--- config.mk ---
export PLATFORM = ihp-sg13g2
export DESIGN_NAME = ov7670_frame_writer_flat
export DESIGN_NICKNAME = d
export VERILOG_FILES = /design/src/rtl/vga_cam_pkg.sv /design/src/rtl/ov7670_frame_writer_if.sv /design/src/rtl/ov7670_frame_writer_cam_sync.sv /design/src/rtl/ov7670_frame_writer.sv /design/src/flat_wrapper.sv
export SDC_FILE = /design/constraint.sdc
export NUM_CORES = 1
export LEC_CHECK = 0
export BUFFER_PORTS_ARGS = -buffer_cell sg13g2_buf_2
export CAP_MARGIN = 20
export CORE_MARGIN = 30
export CORE_UTILIZATION = 40
export DETAILED_ROUTE_END_ITERATION = 7
export GPL_TIMING_DRIVEN = 0
export PLACE_DENSITY_LB_ADDON = 0.2
export SYNTH_ARGS = -nofsm -noshare
export SYNTH_HDL_FRONTEND = slang
export SYNTH_SLANG_ARGS = --single-unit
export TNS_END_PERCENT = 10
--- constraint.sdc ---
create_clock -name clk -period 3.63 [get_ports clk]
set_clock_uncertainty 0.15 [all_clocks]
set_input_delay 0.5445 -clock clk [delete_from_list [all_inputs] [get_ports clk]]
set_output_delay 0.5445 -clock clk [all_outputs]
set_load 0.02 [all_outputs]
--- src/rtl/vga_cam_pkg.sv ---
// Shared types and sizes for the 160x120 RGB565 camera frame buffer.
package vga_cam_pkg;

    localparam int IMG_W  = 160;
    localparam int IMG_H  = 120;
    localparam int ADDR_W = $clog2(IMG_W * IMG_H);

    typedef struct packed {
        logic [4:0] r;
        logic [5:0] g;
        logic [4:0] b;
    } rgb565_t;

    typedef enum logic {
        IDLE,
        FRAME
    } cap_state_t;

endpackage

--- src/rtl/ov7670_frame_writer_if.sv ---
// Camera byte stream in, frame-buffer write port and status out.
interface ov7670_frame_writer_if #(
    parameter int AW = vga_cam_pkg::ADDR_W
) ();
    import vga_cam_pkg::*;

    logic          cam_pclk;
    logic          cam_vsync;
    logic          cam_href;
    logic [7:0]    cam_data;

    logic          we;
    logic [AW-1:0] wAddr;
    rgb565_t       wData;
    logic          frame_done;
    logic          line_err;

    modport master (
        output cam_pclk, cam_vsync, cam_href, cam_data,
        input  we, wAddr, wData, frame_done, line_err
    );

    modport slave (
        input  cam_pclk, cam_vsync, cam_href, cam_data,
        output we, wAddr, wData, frame_done, line_err
    );

endinterface

--- src/rtl/ov7670_frame_writer_cam_sync.sv ---
// Two-flop synchroniser for the camera bus plus pclk/vsync edge detect.
module cam_sync (
    input  logic       clk,
    input  logic       reset,
    input  logic       pclk_i,
    input  logic       vsync_i,
    input  logic       href_i,
    input  logic [7:0] data_i,
    output logic       href_o,
    output logic [7:0] data_o,
    output logic       pclk_rise_o,
    output logic       vsync_rise_o,
    output logic       vsync_fall_o
);

    logic [10:0] s1_q;
    logic [10:0] s2_q;
    logic [1:0]  s3_q;

    always_ff @(posedge clk or posedge reset) begin
        if (reset) begin
            s1_q <= '0;
            s2_q <= '0;
            s3_q <= '0;
        end else begin
            s1_q <= {pclk_i, vsync_i, href_i, data_i};
            s2_q <= s1_q;
            s3_q <= s2_q[10:9];
        end
    end

    assign href_o       = s2_q[8];
    assign data_o       = s2_q[7:0];
    assign pclk_rise_o  = s2_q[10] & ~s3_q[1];
    assign vsync_rise_o = s2_q[9] & ~s3_q[0];
    assign vsync_fall_o = ~s2_q[9] & s3_q[0];

endmodule

--- src/rtl/ov7670_frame_writer.sv ---
// Captures OV7670 RGB565 bytes, decimates 4x4 and writes the frame buffer.
module ov7670_frame_writer
    import vga_cam_pkg::*;
#(
    parameter int SRC_W    = 640,
    parameter int SRC_H    = 480,
    parameter int DEC_LOG2 = 2
) (
    input logic                 clk,
    input logic                 reset,
    ov7670_frame_writer_if.slave bus
);

    localparam int IW = SRC_W >> DEC_LOG2;
    localparam int IH = SRC_H >> DEC_LOG2;
    localparam int AW = $clog2(IW * IH);
    localparam logic [9:0] XMAX = 10'(SRC_W);
    localparam logic [8:0] YMAX = 9'(SRC_H);

    logic       href_s;
    logic [7:0] data_s;
    logic       pclk_rise;
    logic       vs_rise;
    logic       vs_fall;

    cam_sync u_sync (
        .clk          (clk),
        .reset        (reset),
        .pclk_i       (bus.cam_pclk),
        .vsync_i      (bus.cam_vsync),
        .href_i       (bus.cam_href),
        .data_i       (bus.cam_data),
        .href_o       (href_s),
        .data_o       (data_s),
        .pclk_rise_o  (pclk_rise),
        .vsync_rise_o (vs_rise),
        .vsync_fall_o (vs_fall)
    );

    cap_state_t    state_q;
    logic [9:0]    src_x_q;
    logic [8:0]    src_y_q;
    logic          phase_q;
    logic [7:0]    hi_q;
    logic          href_q;
    logic          we_q;
    logic [AW-1:0] waddr_q;
    rgb565_t       wdata_q;
    logic          fdone_q;
    logic          lerr_q;

    logic          dec_hit;
    logic [AW-1:0] addr_d;

    // Guarded by dec_hit, so the row/col casts never drop live bits.
    assign dec_hit = (src_x_q < XMAX) && (src_y_q < YMAX)
                  && (src_x_q[DEC_LOG2-1:0] == '0)
                  && (src_y_q[DEC_LOG2-1:0] == '0);
    assign addr_d  = AW'(IW) * AW'(src_y_q >> DEC_LOG2)
                   + AW'(src_x_q >> DEC_LOG2);

    always_ff @(posedge clk or posedge reset) begin
        if (reset) begin
            state_q <= IDLE;
            src_x_q <= '0;
            src_y_q <= '0;
            phase_q <= 1'b0;
            hi_q    <= '0;
            href_q  <= 1'b0;
            we_q    <= 1'b0;
            waddr_q <= '0;
            wdata_q <= '0;
            fdone_q <= 1'b0;
            lerr_q  <= 1'b0;
        end else begin
            we_q    <= 1'b0;
            fdone_q <= 1'b0;
            unique case (state_q)
                IDLE: begin
                    if (vs_fall) begin
                        state_q <= FRAME;
                        src_x_q <= '0;
                        src_y_q <= '0;
                        phase_q <= 1'b0;
                        href_q  <= 1'b0;
                    end
                end
                FRAME: begin
                    // vsync wins over any byte arriving on the same edge
                    if (vs_rise) begin
                        state_q <= IDLE;
                        if (src_y_q == YMAX) fdone_q <= 1'b1;
                        else                 lerr_q  <= 1'b1;
                    end else if (pclk_rise) begin
                        href_q <= href_s;
                        if (href_q && !href_s) begin
                            if (phase_q) lerr_q <= 1'b1;
                            src_x_q <= '0;
                            phase_q <= 1'b0;
                            if (src_y_q != YMAX) src_y_q <= src_y_q + 1'b1;
                        end else if (href_s) begin
                            if (!phase_q) begin
                                hi_q    <= data_s;
                                phase_q <= 1'b1;
                            end else begin
                                phase_q <= 1'b0;
                                if (src_x_q != '1) src_x_q <= src_x_q + 1'b1;
                                if (dec_hit) begin
                                    we_q    <= 1'b1;
                                    waddr_q <= addr_d;
                                    wdata_q <= rgb565_t'({hi_q, data_s});
                                end
                            end
                        end
                    end
                end
                default: state_q <= IDLE;
            endcase
        end
    end

    assign bus.we         = we_q;
    assign bus.wAddr      = waddr_q;
    assign bus.wData      = wdata_q;
    assign bus.frame_done = fdone_q;
    assign bus.line_err   = lerr_q;

endmodule
--- src/flat_wrapper.sv ---
// flat-port wrapper written by rule: the top's interface ports become plain ports
module ov7670_frame_writer_flat import vga_cam_pkg::*;
#(
    parameter int SRC_W    = 640,
    parameter int SRC_H    = 480,
    parameter int DEC_LOG2 = 2
)
  (clk, reset, bus_cam_pclk, bus_cam_vsync, bus_cam_href, bus_cam_data, bus_we, bus_wAddr, bus_wData, bus_frame_done, bus_line_err);
  ov7670_frame_writer_if bus_i ();
  input logic clk;
  input logic reset;
  input wire logic [$bits(bus_i.cam_pclk)-1:0] bus_cam_pclk;
  input wire logic [$bits(bus_i.cam_vsync)-1:0] bus_cam_vsync;
  input wire logic [$bits(bus_i.cam_href)-1:0] bus_cam_href;
  input wire logic [$bits(bus_i.cam_data)-1:0] bus_cam_data;
  output wire logic [$bits(bus_i.we)-1:0] bus_we;
  output wire logic [$bits(bus_i.wAddr)-1:0] bus_wAddr;
  output wire logic [$bits(bus_i.wData)-1:0] bus_wData;
  output wire logic [$bits(bus_i.frame_done)-1:0] bus_frame_done;
  output wire logic [$bits(bus_i.line_err)-1:0] bus_line_err;
  assign bus_i.cam_pclk = bus_cam_pclk;
  assign bus_i.cam_vsync = bus_cam_vsync;
  assign bus_i.cam_href = bus_cam_href;
  assign bus_i.cam_data = bus_cam_data;
  assign bus_we = bus_i.we;
  assign bus_wAddr = bus_i.wAddr;
  assign bus_wData = bus_i.wData;
  assign bus_frame_done = bus_i.frame_done;
  assign bus_line_err = bus_i.line_err;
  ov7670_frame_writer #(.SRC_W(SRC_W), .SRC_H(SRC_H), .DEC_LOG2(DEC_LOG2)) u_core (.clk(clk), .reset(reset), .bus(bus_i));
endmodule
==> results of run 1 <==
[worst max-delay path by stage]
| stage | from | to | slack, ns | depth (start not counted) |
|---|---|---|---|---|
| after CTS | u_core.src_y_q[8]$_DFFE_PP0P_ | u_core.bus.wAddr[13]$_DFFE_PP0P_ | 1.68 | 12 |
| after detailed placement | u_core.src_y_q[8]$_DFFE_PP0P_ | u_core.bus.wAddr[13]$_DFFE_PP0P_ | 1.69 | 12 |
| final | u_core.src_y_q[8]$_DFFE_PP0P_ | u_core.bus.wAddr[13]$_DFFE_PP0P_ | 1.73 | 12 |
| after global routing | u_core.src_y_q[8]$_DFFE_PP0P_ | u_core.bus.wAddr[13]$_DFFE_PP0P_ | 1.55 | 12 |
| after floorplan | reset | u_core.bus.frame_done$_DFF_PP0_ | 1.21 | 1 |
| after global placement | reset | u_core.src_y_q[7]$_DFFE_PP0P_ | 0.60 | 2 |
[worst register-to-register path, stage by stage, from the launching register on]
cell	delay (ns)
dfrbpq_1	0.17
buf_2	0.08
buf_1	0.17
nand4_1	0.25
nand4_1	0.09
or2_1	0.08
buf_1	0.15
inv_1	0.09
buf_2	0.11
buf_1	0.18
and2_1	0.12
o21ai_1	0.04
nand4_1	0.10
[layer usage]
metal	track usage, %	part of all wire [%]	wire [um]	vias up
Metal5	0	0	0	-
Metal4	0	1.5	195	0
Metal3	7.50	45	5870	52
Metal2	11.5	54	7070	1384
Metal1	-	-	-	1574
[synth_stat cells]
master	instances
dfrbpq_1	88
o21ai_1	39
mux2_1	32
nand2_1	31
nor2_1	22
a21oi_1	17
inv_1	16
nand4_1	13
buf_2	12
nand3_1	10
and2_1	9
nand2b_1	9
xnor2_1	9
a221oi_1	8
buf_1	7
xor2_1	7
a21o_1	5
nor3_1	5
a22oi_1	4
and4_1	4
nand3b_1	4
nor2b_1	4
nor4_1	4
or2_1	3
or3_1	3
and3_1	2
buf_4	2
buf_8	2
and3_2	1
or2_2	1
or4_1	1
[registers in the layout, indices dropped and copies added, names as in the netlist]
register / flops
u_core.href_q: 1
u_core.bus.line_err: 1
u_core.state_q: 1
u_core.src_y_q: 9
u_core.u_sync.s1_q: 11
u_core.bus.wData: 16
u_core.bus.frame_done: 1
u_core.hi_q: 8
u_core.bus.wAddr: 15
u_core.bus.we: 1
u_core.u_sync.s2_q: 11
u_core.src_x_q: 10
u_core.phase_q: 1
u_core.u_sync.s3_q: 2
[stage by stage]
step	power (mW)	instance area (um2)	util [%]	setup WS (ns)
finish	2.41	8390	47.0	1.73
global route	2.51	8390	47.0	1.55
CTS	2.44	8390	47.0	1.68
detailed placement	1.85	7960	44.6	1.69
global placement	1.84	7740	43.4	0.601
floorplan	1.73	7320	-	1.21
[logic make-up after synthesis]
group | share of synthesized area, %
AOI/OAI and AO/OA | 9.99
xor gates and xnor gates | 3.17
buffers and inverters | 4.41
DFF | 58.9
muxes | 7.93
and+or+nand+nor | 15.6
[area by class of cell]
cell class                      instances  area, um2  area share, %
Sequential cell                        88       4310           51.4
Clock inverter                          8       43.5          0.519
Clock buffer                           17        392           4.67
Inverter                               16       87.1           1.04
Multi-Input combinational cell        247       2690           32.0
Buffer                                 23        236           2.81
Timing Repair Buffer                   76        635           7.57
[power by group through the flow]
stage                     Sequential (mW)  Clock, mW  Combinational [mW]
final                                1.55      0.589               0.273
after global routing                 1.56      0.645               0.303
after CTS                            1.55      0.608               0.281
after detailed placement             1.57          0               0.280
after global placement               1.57          0               0.267
after floorplan                      1.59          0               0.136
==> results by group, run 1 <==
GRT
  • GRT overflow: 0
  • Global-route wire length before repair: 20,500 um
  • Vias in the first global route: 3,090
  • Total track usage: 4.64%
  • Maximum number of pins on one net before global-route repair: 17
  • Initial antenna violation count: 0

Floorplanning
  • Die X: 195 um
  • Die area: 38,100 um2
  • Io pins: 47
  • Core area: 17,800 um2
  • Starting density of the core: 41.0%
  • N_taps: 0
  • Floorplan row count: 35
  • Die height: 195 um

Synth
  • Post-Syn Area: 7320 um2
  • Post-synth cell types: 31
  • Top post-synthesis cells by area: dfrbpq_1 59%, mux2_1 7.9%, o21ai_1 4.8%
  • Synth Warn #: 1
  • Sequential fraction of the synthesis area: 58.9%
  • Synth Register Bits: 88
  • Synth Net Count: 387
  • Area leader, netlist: dfrbpq_1
  • Top-area cell type share of the netlist area: 58.9%
  • Mapped Cells: 374
  • Avg Inst Size Synth: 19.6 um2

Drt
  • Routed WL: 13,100 um
  • Vias post-DR: 3,010
  • Iteration-0 DRC count of the detailed router: 119
  • Mean number of vias per cell: 6.34
  • TritonRoute pass-1 iters: 4
  • Drt drc: 0
  • WL/cell: 27.7 um
  • Antenna Nets Post-Route: 0

Worst hold path
  • Worst Hold Depth: 0
  • Hold endpoint: u_core.u_sync.s2_q[4]$_DFF_PP0_
  • Worst min-delay path class: reg -> reg
  • Min-Delay Startpoint: u_core.u_sync.s1_q[4]$_DFF_PP0_

Clocking
  • Postcts setup bufs: 0
  • CTS tree: built
  • Clk pin slew, worst setup/hold paths: 0.04 ns
  • CTS Sinks: 88
  • CTS resizes: 0
  • Hold Buf Count CTS: 0
  • # H-tree levels: 4
  • Num CTS Buffers: 17
  • Root buffer cell: buf_4
  • Clock tree buffer depth: 2
  • Worst-Skew Late Latency: 0.34 ns

Critical path
  • Worst R2R Setup Slack: 1.73 ns
  • FF-to-FF Start: u_core.src_y_q[8]$_DFFE_PP0P_
  • R2R depth: 12
  • Crit path DAT: 1.95 ns
  • Worst r2r dst: u_core.bus.wAddr[13]$_DFFE_PP0P_
  • CP max FO: 8
  • Startpoint types: flip-flop
  • Slowest-stage cell, CP: nand4_1
  • CP Capture Type: flip-flop
  • CP peak stage delay: 0.25 ns
  • Buf/Inv on CP: 6
  • Cell Chain, Critical Path: buf_2 > buf_1 > nand4_1 > nand4_1 > or2_1 > buf_1 > inv_1 > buf_2 > buf_1 > and2_1 > o21ai_1 > nand4_1
  • Critical path's top delay family: buffers and inverters
  • CP Class: reg -> reg
  • Critical path required time: 3.68 ns

Final layout
  • Commonest cells after routing, fill and taps aside: 88 x dfrbpq_1, 58 x buf_2, 39 x o21ai_1
  • Area growth, synth to finish: 14.6%
  • # fillers: 1,040
  • Share of layout cells above drive strength 1: 17.1%
  • Fin cells: 475
  • Final nets: 482
  • # diodes: 0
  • Commonest non-fill, non-tap cell in the layout: dfrbpq_1

Power
  • Worst vdd ir: 2050 uV
  • Pwr Density: 288 nW/um2
  • Psw: 0.454 mW
  • Clock network power share: 24.4%
  • Combinational Power Share: 11.3%
  • Switching Share: 18.8%
  • Flop pwr share: 64.3%
  • Pint: 1.96 mW
  • Lkg Pwr: 637 nW

Timing
  • Crit path time final: 1.90 ns
  • Final period utilization: 52.4%
  • # setup viols final: 0
  • Max-fanout violation count: 1
  • Setup TNS: 0 ns
  • Fmax: 0.525 GHz
  • Unrepaired setup endpoints after global routing: no
  • Max Transition Viols Final: 0
  • Endpoints failing hold: 0
  • Slew margin rel.: 83.5%
  • Least-Margin Pin Slew: 0.413 ns
  • Hold Slack: 0.0436 ns

Outcome
  • Status: complete, but fails checks
  • Violated checks: max-fanout violations

Placed design
  • GP Congestion: 0.499
  • I/O Buffers: 46
  • Placed Cells: 450
  • Post-DP HPWL: 9940 um

Flow run
  • Maxcap violations: 0
(Power assumes the default switching activity.)
==> inputs of run 2 (changes only) <==
--- a/config.mk
+++ b/config.mk
@@ -5,6 +5,7 @@
 export SDC_FILE = /design/constraint.sdc
 export NUM_CORES = 1
 export LEC_CHECK = 0
+export ABC_AREA = 1
 export BUFFER_PORTS_ARGS = -buffer_cell sg13g2_buf_2
 export CAP_MARGIN = 20
 export CORE_MARGIN = 30
==> constraint.sdc (replaced) <==
create_clock -name clk -period 1.8 [get_ports clk]
set_clock_uncertainty 0.15 [all_clocks]
set_input_delay 0.27 -clock clk [delete_from_list [all_inputs] [get_ports clk]]
set_output_delay 0.27 -clock clk [all_outputs]
set_load 0.02 [all_outputs]
==> results by group, run 2 <==
Outcome
  • Status: complete, but fails checks
  • Violated checks: max-fanout violations

Critical path
  • Critical path's top delay family: simple AND/OR/NAND/NOR gates
  • Worst R2R Setup Slack: 0.14 ns (-1.59 ns)
  • Buf/Inv on CP: 6 (unchanged)
  • Critical path required time: 1.85 ns (-1.83 ns)
  • Cell Chain, Critical Path: buf_8 > buf_4 > nand2_2 > inv_2 > nand4_1 > nor4_2 > nand2_1 > nand2_2 > inv_1 > buf_4 > buf_2 > o21ai_1
  • Worst r2r dst: u_core.src_y_q[1]$_DFFE_PP0P_
  • CP peak stage delay: 0.20 ns (-0.05 ns)
  • Crit path DAT: 1.71 ns (-0.24 ns)
  • CP max FO: 8 (unchanged)
  • Startpoint types: flip-flop
  • CP Capture Type: flip-flop
  • FF-to-FF Start: u_core.src_y_q[7]$_DFFE_PP0P_
  • CP Class: reg -> reg
  • Slowest-stage cell, CP: nor4_2
  • R2R depth: 12 (unchanged)

Synth
  • Post-Syn Area: 7240 um2 (-1.1%)
  • Mapped Cells: 425 (+14%)
  • Post-synth cell types: 27 (-13%)
  • Synth Register Bits: 88 (unchanged)
  • Post-synthesis mux area share: 2.26% (-5.7 points)
  • Xor and xnor fraction of the mapped netlist area: 2.61% (-0.57 points)
  • Synth Net Count: 438 (+13%)
  • Compound-Gate Fraction of Synth Area: 8.67% (-1.3 points)
  • Area leader, netlist: dfrbpq_1
  • Top_reg_cell synth: dfrbpq_1
  • Avg Inst Size Synth: 17.0 um2 (-13%)
  • Sequential fraction of the synthesis area: 59.6% (+0.66 points)
  • Synth Warn #: 1 (unchanged)
  • Most frequent cells after synthesis: 96 x nand2_1, 88 x dfrbpq_1, 49 x inv_1
  • Post-synthesis simple-gate area fraction: 20.4% (+4.8 points)
  • Largest family of logic cells by synthesized area: simple AND/OR/NAND/NOR gates
  • Top post-synthesis cells by area: dfrbpq_1 60%, nand2_1 9.6%, o21ai_1 5.6%
  • Top-count cell post-synth: nand2_1
  • Top-area cell type share of the netlist area: 59.6% (+0.66 points)

Floorplanning
  • Io pins: 47 (unchanged)
  • Core area: 17,700 um2 (-0.71%)
  • Die X: 195 um (-0.39%)
  • Die area: 37,800 um2 (-0.77%)
  • Starting density of the core: 40.9% (-0.17 points)
  • N_taps: 0 (unchanged)
  • Die height: 195 um (-0.39%)
  • Floorplan row count: 35 (unchanged)

GRT
  • Maximum number of pins on one net before global-route repair: 17 (unchanged)
  • Vias in the first global route: 3,151 (+2.0%)
  • Initial antenna violation count: 0 (unchanged)
  • GRT overflow: 0 (unchanged)
  • Global-route wire length before repair: 20,100 um (-2.0%)
  • Total track usage: 4.54% (-0.11 points)

Worst hold path
  • Worst min-delay path class: reg -> reg
  • Min-Delay Startpoint: u_core.u_sync.s1_q[9]$_DFF_PP0_
  • Hold endpoint: u_core.u_sync.s2_q[9]$_DFF_PP0_
  • Worst Hold Depth: 0 (unchanged)

Timing
  • Hold Slack: 0.0438 ns (+0.000188 ns)
  • # setup viols final: 0 (unchanged)
  • Fmax: 0.602 GHz (+15%)
  • Max-fanout violation count: 1 (unchanged)
  • Final period utilization: 92.2% (+40 points)
  • Setup WS post-layout: 0.140 ns (-1.59 ns)
  • Least-Margin Pin Slew: 0.236 ns (-0.177 ns)
  • Crit path time final: 1.66 ns (-0.244 ns)
  • Max Transition Viols Final: 0 (unchanged)
  • Slew margin rel.: 90.6% (+7.0 points)
  • Unrepaired setup endpoints after global routing: no
  • Endpoints failing hold: 0 (unchanged)

Clocking
  • Clock tree buffer depth: 2 (unchanged)
  • CTS Sinks: 88 (unchanged)
  • Num CTS Buffers: 17 (unchanged)
  • # H-tree levels: 4 (unchanged)
  • CTS tree: built
  • Worst-Skew Late Latency: 0.33 ns (about the same)
  • Clk pin slew, worst setup/hold paths: 0.03 ns (about the same)
  • Root buffer cell: buf_4

Final layout
  • Share of layout cells above drive strength 1: 19.7% (+2.6 points)
  • # diodes: 0 (unchanged)
  • Util after Layout: 48.2% (+1.2 points)
  • # fillers: 1,053 (+1.3%)
  • Fin cells: 538 (+13%)
  • Commonest non-fill, non-tap cell in the layout: nand2_1
  • Area of the multi-input gates: 2480 um2 (-7.8%)
  • Area growth, synth to finish: 18.1%
  • Final nets: 545 (+13%)
  • Commonest cells after routing, fill and taps aside: 93 x nand2_1, 87 x dfrbpq_1, 57 x buf_2
  • Sequential cell area: 4310 um2 (about the same)
  • Largest register FFs: 16 (unchanged)

Placed design
  • Place WS: -0.167 ns (-1.86 ns)
  • GP Congestion: 0.505 (+1.2%)
  • Post-DP HPWL: 9770 um (-1.7%)
  • Placed Cells: 499 (+11%)
  • I/O Buffers: 46 (unchanged)

Power
  • Total power: 4.98 mW (+110%)
  • Pwr Density: 583 nW/um2 (+100%)
  • Worst vdd ir: 9770 uV (+380%)
  • Lkg Pwr: 618 nW (-2.9%)

Drt
  • Routed WL: 12,500 um (-4.8%)
  • Antenna Nets Post-Route: 0 (unchanged)
  • Mean number of vias per cell: 5.56 (-12%)
  • TritonRoute pass-1 iters: 4 (unchanged)
  • WL/cell: 23.2 um (-16%)
  • Iteration-0 DRC count of the detailed router: 110 (-7.6%)
  • Drt drc: 0 (unchanged)
  • Vias post-DR: 2,990 (-0.66%)

Flow run
  • Maxcap violations: 0 (unchanged)
-- run 2: cell count changes in the layout (fill, tap and decap cells not counted), moves of 6 or more --
cell           previous run  this run
nand2_2                   0         9
nand2_1                  31        93
nand4_1                  13         2
a221oi_1                  8         0
inv_1                    24        55
mux2_1                   32         9
nor2_1                   22        29
buf_1                    37        23
and2_1                    9         0
nand3_1                  10        16
o21ai_1                  39        45
dlygate4sd3_1             0        11
-- run 2: power breakdown --
| group | total, mW | switching [mW] | internal [mW] |
|---|---|---|---|
| Clock | 1.19 | 0.502 | 0.683 |
| Sequential | 3.18 | 0.112 | 3.06 |
| Combinational | 0.620 | 0.354 | 0.267 |
| Total | 4.98 | 0.968 | 4.01 |
-- run 2: timing repair --
action                     in CTS  in global routing
setup endpoints to repair      31                 38
hold buffers                   11                  0
resized for setup               8                  9
hold endpoints to repair       11                  0
pin swaps                       0                  1
setup buffers                   0                  3
-- run 2: metal layers --
metal	track usage (%)	wire, um
Metal2	11.2	6860
Metal3	7.37	5590
Metal4	0	54
Metal5	0	0
-- run 2: layout make-up --
cell class / count / area share [%]
Sequential cell: 88 / 50.5
Timing Repair Buffer: 88 / 9.89
Clock inverter: 8 / 0.509
Inverter: 52 / 3.42
Clock buffer: 17 / 4.59
Multi-Input combinational cell: 273 / 29.0
Buffer: 12 / 2.17
-- run 2: logic make-up after synthesis --
family | count (synthesis)
simple gates | 183
flops | 88
compound gates | 68
buf+inv | 64
xor+xnor | 13
mux | 9
-- run 2: worst reg2reg max path: stages, from the launching register on --
cell,delay [ns]
dfrbpq_1,0.19
buf_8,0.08
buf_4,0.11
nand2_2,0.09
inv_2,0.06
nand4_1,0.13
nor4_2,0.20
nand2_1,0.09
nand2_2,0.06
inv_1,0.07
buf_4,0.09
buf_2,0.11
o21ai_1,0.10
-- run 2: through the flow --
stage / TNS, ns / instance area, um2
floorplan: 0 / 7240
global placement: 0 / 7660
detailed placement: -2.81 / 7860
CTS: -0.00125 / 8500
global route: 0 / 8550
finish: 0 / 8550
-- run 2: worst max path at each step --
stage	startpoint	to	depth (start not counted)
after floorplan	reset	u_core.bus.frame_done$_DFF_PP0_	1
after global placement	reset	u_core.src_y_q[6]$_DFFE_PP0P_	2
after CTS	u_core.state_q$_DFF_PP0_	u_core.bus.wAddr[11]$_DFFE_PP0P_	11
after global routing	u_core.src_y_q[7]$_DFFE_PP0P_	u_core.src_y_q[1]$_DFFE_PP0P_	12
final	u_core.src_y_q[7]$_DFFE_PP0P_	u_core.src_y_q[1]$_DFFE_PP0P_	12
after detailed placement	u_core.src_y_q[7]$_DFFE_PP0P_	u_core.bus.wData[14]$_DFFE_PP0P_	11
==> inputs of run 3 (changes only) <==
--- a/config.mk
+++ b/config.mk
@@ -5,7 +5,6 @@
 export SDC_FILE = /design/constraint.sdc
 export NUM_CORES = 1
 export LEC_CHECK = 0
-export ABC_AREA = 1
 export BUFFER_PORTS_ARGS = -buffer_cell sg13g2_buf_2
 export CAP_MARGIN = 20
 export CORE_MARGIN = 30
==> results by group, run 3 (synthesized netlist as in run 1, its figures left out) <==
Outcome
  • Status: complete, but fails checks
  • Violated checks: max-fanout violations

Timing
  • Fmax: 0.580 GHz (-3.7%)
  • Slew margin rel.: 88.5% (-2.1 points)
  • Max-fanout violation count: 1 (unchanged)
  • Max Transition Viols Final: 0 (unchanged)
  • Crit path time final: 1.72 ns (+0.0636 ns)
  • Setup WS post-layout: 0.0765 ns (-0.0636 ns)
  • Unrepaired setup endpoints after global routing: yes
  • Least-Margin Pin Slew: 0.289 ns (+0.0530 ns)
  • Endpoints failing hold: 0 (unchanged)
  • # setup viols final: 0 (unchanged)
  • Final period utilization: 95.8% (+3.5 points)
  • Setup TNS: 0 ns (unchanged)

Critical path
  • R2R depth: 10 (-2)
  • CP peak stage delay: 0.23 ns (+0.03 ns)
  • Startpoint types: flip-flop
  • CP max FO: 8 (unchanged)
  • Buf/Inv on CP: 4 (-2)
  • Worst r2r dst: u_core.src_x_q[3]$_DFFE_PP0P_
  • Critical path's top delay family: simple AND/OR/NAND/NOR gates
  • Slowest-stage cell, CP: dfrbpq_2
  • Crit path from: u_core.src_x_q[0]$_DFFE_PP0P_
  • Cell Chain, Critical Path: and3_2 > and4_1 > buf_8 > nand4_1 > o21ai_1 > buf_4 > buf_4 > or2_2 > buf_8 > o21ai_1
  • Crit path depth: 10 (-2)
  • FF-to-FF Start: u_core.src_x_q[0]$_DFFE_PP0P_
  • CP Capture Type: flip-flop
  • CP Class: reg -> reg
  • Crit path DAT: 1.79 ns (+0.08 ns)
  • Worst R2R Setup Slack: 0.08 ns (-0.06 ns)
  • Critical path required time: 1.87 ns (+0.02 ns)
  • Crit path to: u_core.src_x_q[3]$_DFFE_PP0P_

Final layout
  • # diodes: 0 (unchanged)
  • Final nets: 499 (-8.4%)
  • Commonest non-fill, non-tap cell in the layout: dfrbpq_1
  • Share of layout cells above drive strength 1: 19.7% (about the same)
  • Area growth, synth to finish: 18.3%
  • Largest register FFs: 16 (unchanged)
  • Area of the multi-input gates: 2700 um2 (+8.9%)
  • Sequential cell area: 4310 um2 (about the same)
  • # fillers: 1,033 (-1.9%)
  • Commonest cells after routing, fill and taps aside: 86 x dfrbpq_1, 67 x buf_2, 39 x o21ai_1

Clocking
  • Clk pin slew, worst setup/hold paths: 0.04 ns (about the same)
  • Worst-Skew Late Latency: 0.34 ns (about the same)
  • # H-tree levels: 4 (unchanged)
  • Clock tree buffer depth: 2 (unchanged)
  • CTS tree: built
  • Root buffer cell: buf_4
  • Num CTS Buffers: 17 (unchanged)
  • CTS Sinks: 88 (unchanged)

Drt
  • Antenna Nets Post-Route: 0 (unchanged)
  • Mean number of vias per cell: 6.36 (+14%)
  • Drt drc: 0 (unchanged)
  • Iteration-0 DRC count of the detailed router: 127 (+15%)
  • Wl on Metal2: 7040 um (+2.5%)
  • Routed WL: 13,300 um (+6.7%)
  • WL Metal3: 5930 um (+6.0%)
  • WL/cell: 27.1 um (+17%)
  • Metal4 routed WL: 372 um (+590%)
  • Vias post-DR: 3,127 (+4.6%)
  • TritonRoute pass-1 iters: 5 (+1)

GRT
  • GRT overflow: 0 (unchanged)
  • Vias in the first global route: 3,198 (+1.5%)
  • Global-route wire length before repair: 20,900 um (+4.0%)
  • Initial antenna violation count: 0 (unchanged)
  • Maximum number of pins on one net before global-route repair: 17 (unchanged)
  • Total track usage: 4.73% (+0.19 points)

Floorplanning
  • Floorplan row count: 35 (unchanged)
  • Io pins: 47 (unchanged)
  • Die area: 38,100 um2 (+0.78%)
  • N_taps: 0 (unchanged)
  • Die X: 195 um (+0.39%)
  • Starting density of the core: 41.0% (+0.17 points)
  • Core area: 17,800 um2 (+0.72%)
  • Die height: 195 um (+0.39%)

Power
  • Lkg Pwr: 623 nW (+0.70%)
  • Pwr Density: 566 nW/um2 (-3.0%)
  • Worst vdd ir: 6230 uV (-36%)

Placed design
  • GP Congestion: 0.504 (-0.32%)
  • I/O Buffers: 46 (unchanged)
  • Post-DP HPWL: 9850 um (+0.85%)
  • Place WS: -0.126 ns (+0.0404 ns)

Worst hold path
  • Worst min-delay path class: reg -> reg

Flow run
  • Maxcap violations: 0 (unchanged)
==> run 3: final cells by class <==
type,instances,area share (%)
clock buffer,17,4.53
timing repair buffer,94,10.3
multi-input combinational,247,31.1
sequential,88,49.8
clock inverter,8,0.503
buffer,22,2.64
inverter,16,1.03
==> run 3: stage by stage <==
step | power, mW | area [um2] | cells | util (%) | hold slack (ns)
floorplan | 3.48 | 7320 | 374 | - | 0.0336
global route | 5.08 | 8660 | 492 | 48.5 | 0.0469
finish | 4.90 | 8660 | 492 | 48.5 | 0.0416
global placement | 3.69 | 7740 | 420 | 43.4 | 0.0341
CTS | 4.95 | 8610 | 488 | 48.2 | 0.0437
detailed placement | 3.72 | 7970 | 451 | 44.6 | 0.0342
==> run 3: worst reg2reg max path: stages, from the launching register on <==
cell	delay, ns
dfrbpq_2	0.23
and3_2	0.17
and4_1	0.18
buf_8	0.09
nand4_1	0.17
o21ai_1	0.14
buf_4	0.12
buf_4	0.11
or2_2	0.10
buf_8	0.08
o21ai_1	0.06
==> run 3: how the worst min path moves through the flow <==
stage | from | to | slack [ns] | cells past startpoint
finish | u_core.u_sync.s1_q[7]$_DFF_PP0_ | u_core.u_sync.s2_q[7]$_DFF_PP0_ | 0.04 | 0
global route | u_core.u_sync.s1_q[5]$_DFF_PP0_ | u_core.u_sync.s2_q[5]$_DFF_PP0_ | 0.05 | 0
CTS | u_core.u_sync.s1_q[5]$_DFF_PP0_ | u_core.u_sync.s2_q[5]$_DFF_PP0_ | 0.04 | 0
detailed placement | u_core.u_sync.s1_q[1]$_DFF_PP0_ | u_core.u_sync.s2_q[1]$_DFF_PP0_ | 0.03 | 0
global placement | u_core.u_sync.s1_q[7]$_DFF_PP0_ | u_core.u_sync.s2_q[7]$_DFF_PP0_ | 0.03 | 0
floorplan | u_core.u_sync.s1_q[0]$_DFF_PP0_ | u_core.u_sync.s2_q[0]$_DFF_PP0_ | 0.03 | 0
==> run 3: repair_timing <==
item / in CTS / in global routing
pin swaps: 4 / 8
setup buffers: 1 / 5
hold endpoints to repair: 11 / 0
endpoints found under the setup margin: 36 / 37
gates resized for setup: 7 / 10
hold buffers: 11 / 0
==> run 3: routing by layer <==
layer	GRT usage, %	part of all wire (%)
Metal2	11.7	53
Metal3	7.65	44
Metal5	0	0.037
Metal4	0	2.8
==> run 3: where the power goes <==
part           switching [mW]  internal (mW)  total, mW
logic                   0.307          0.271      0.578
registers               0.116           3.02       3.13
clock network           0.502          0.683       1.19
total                   0.924           3.97       4.90
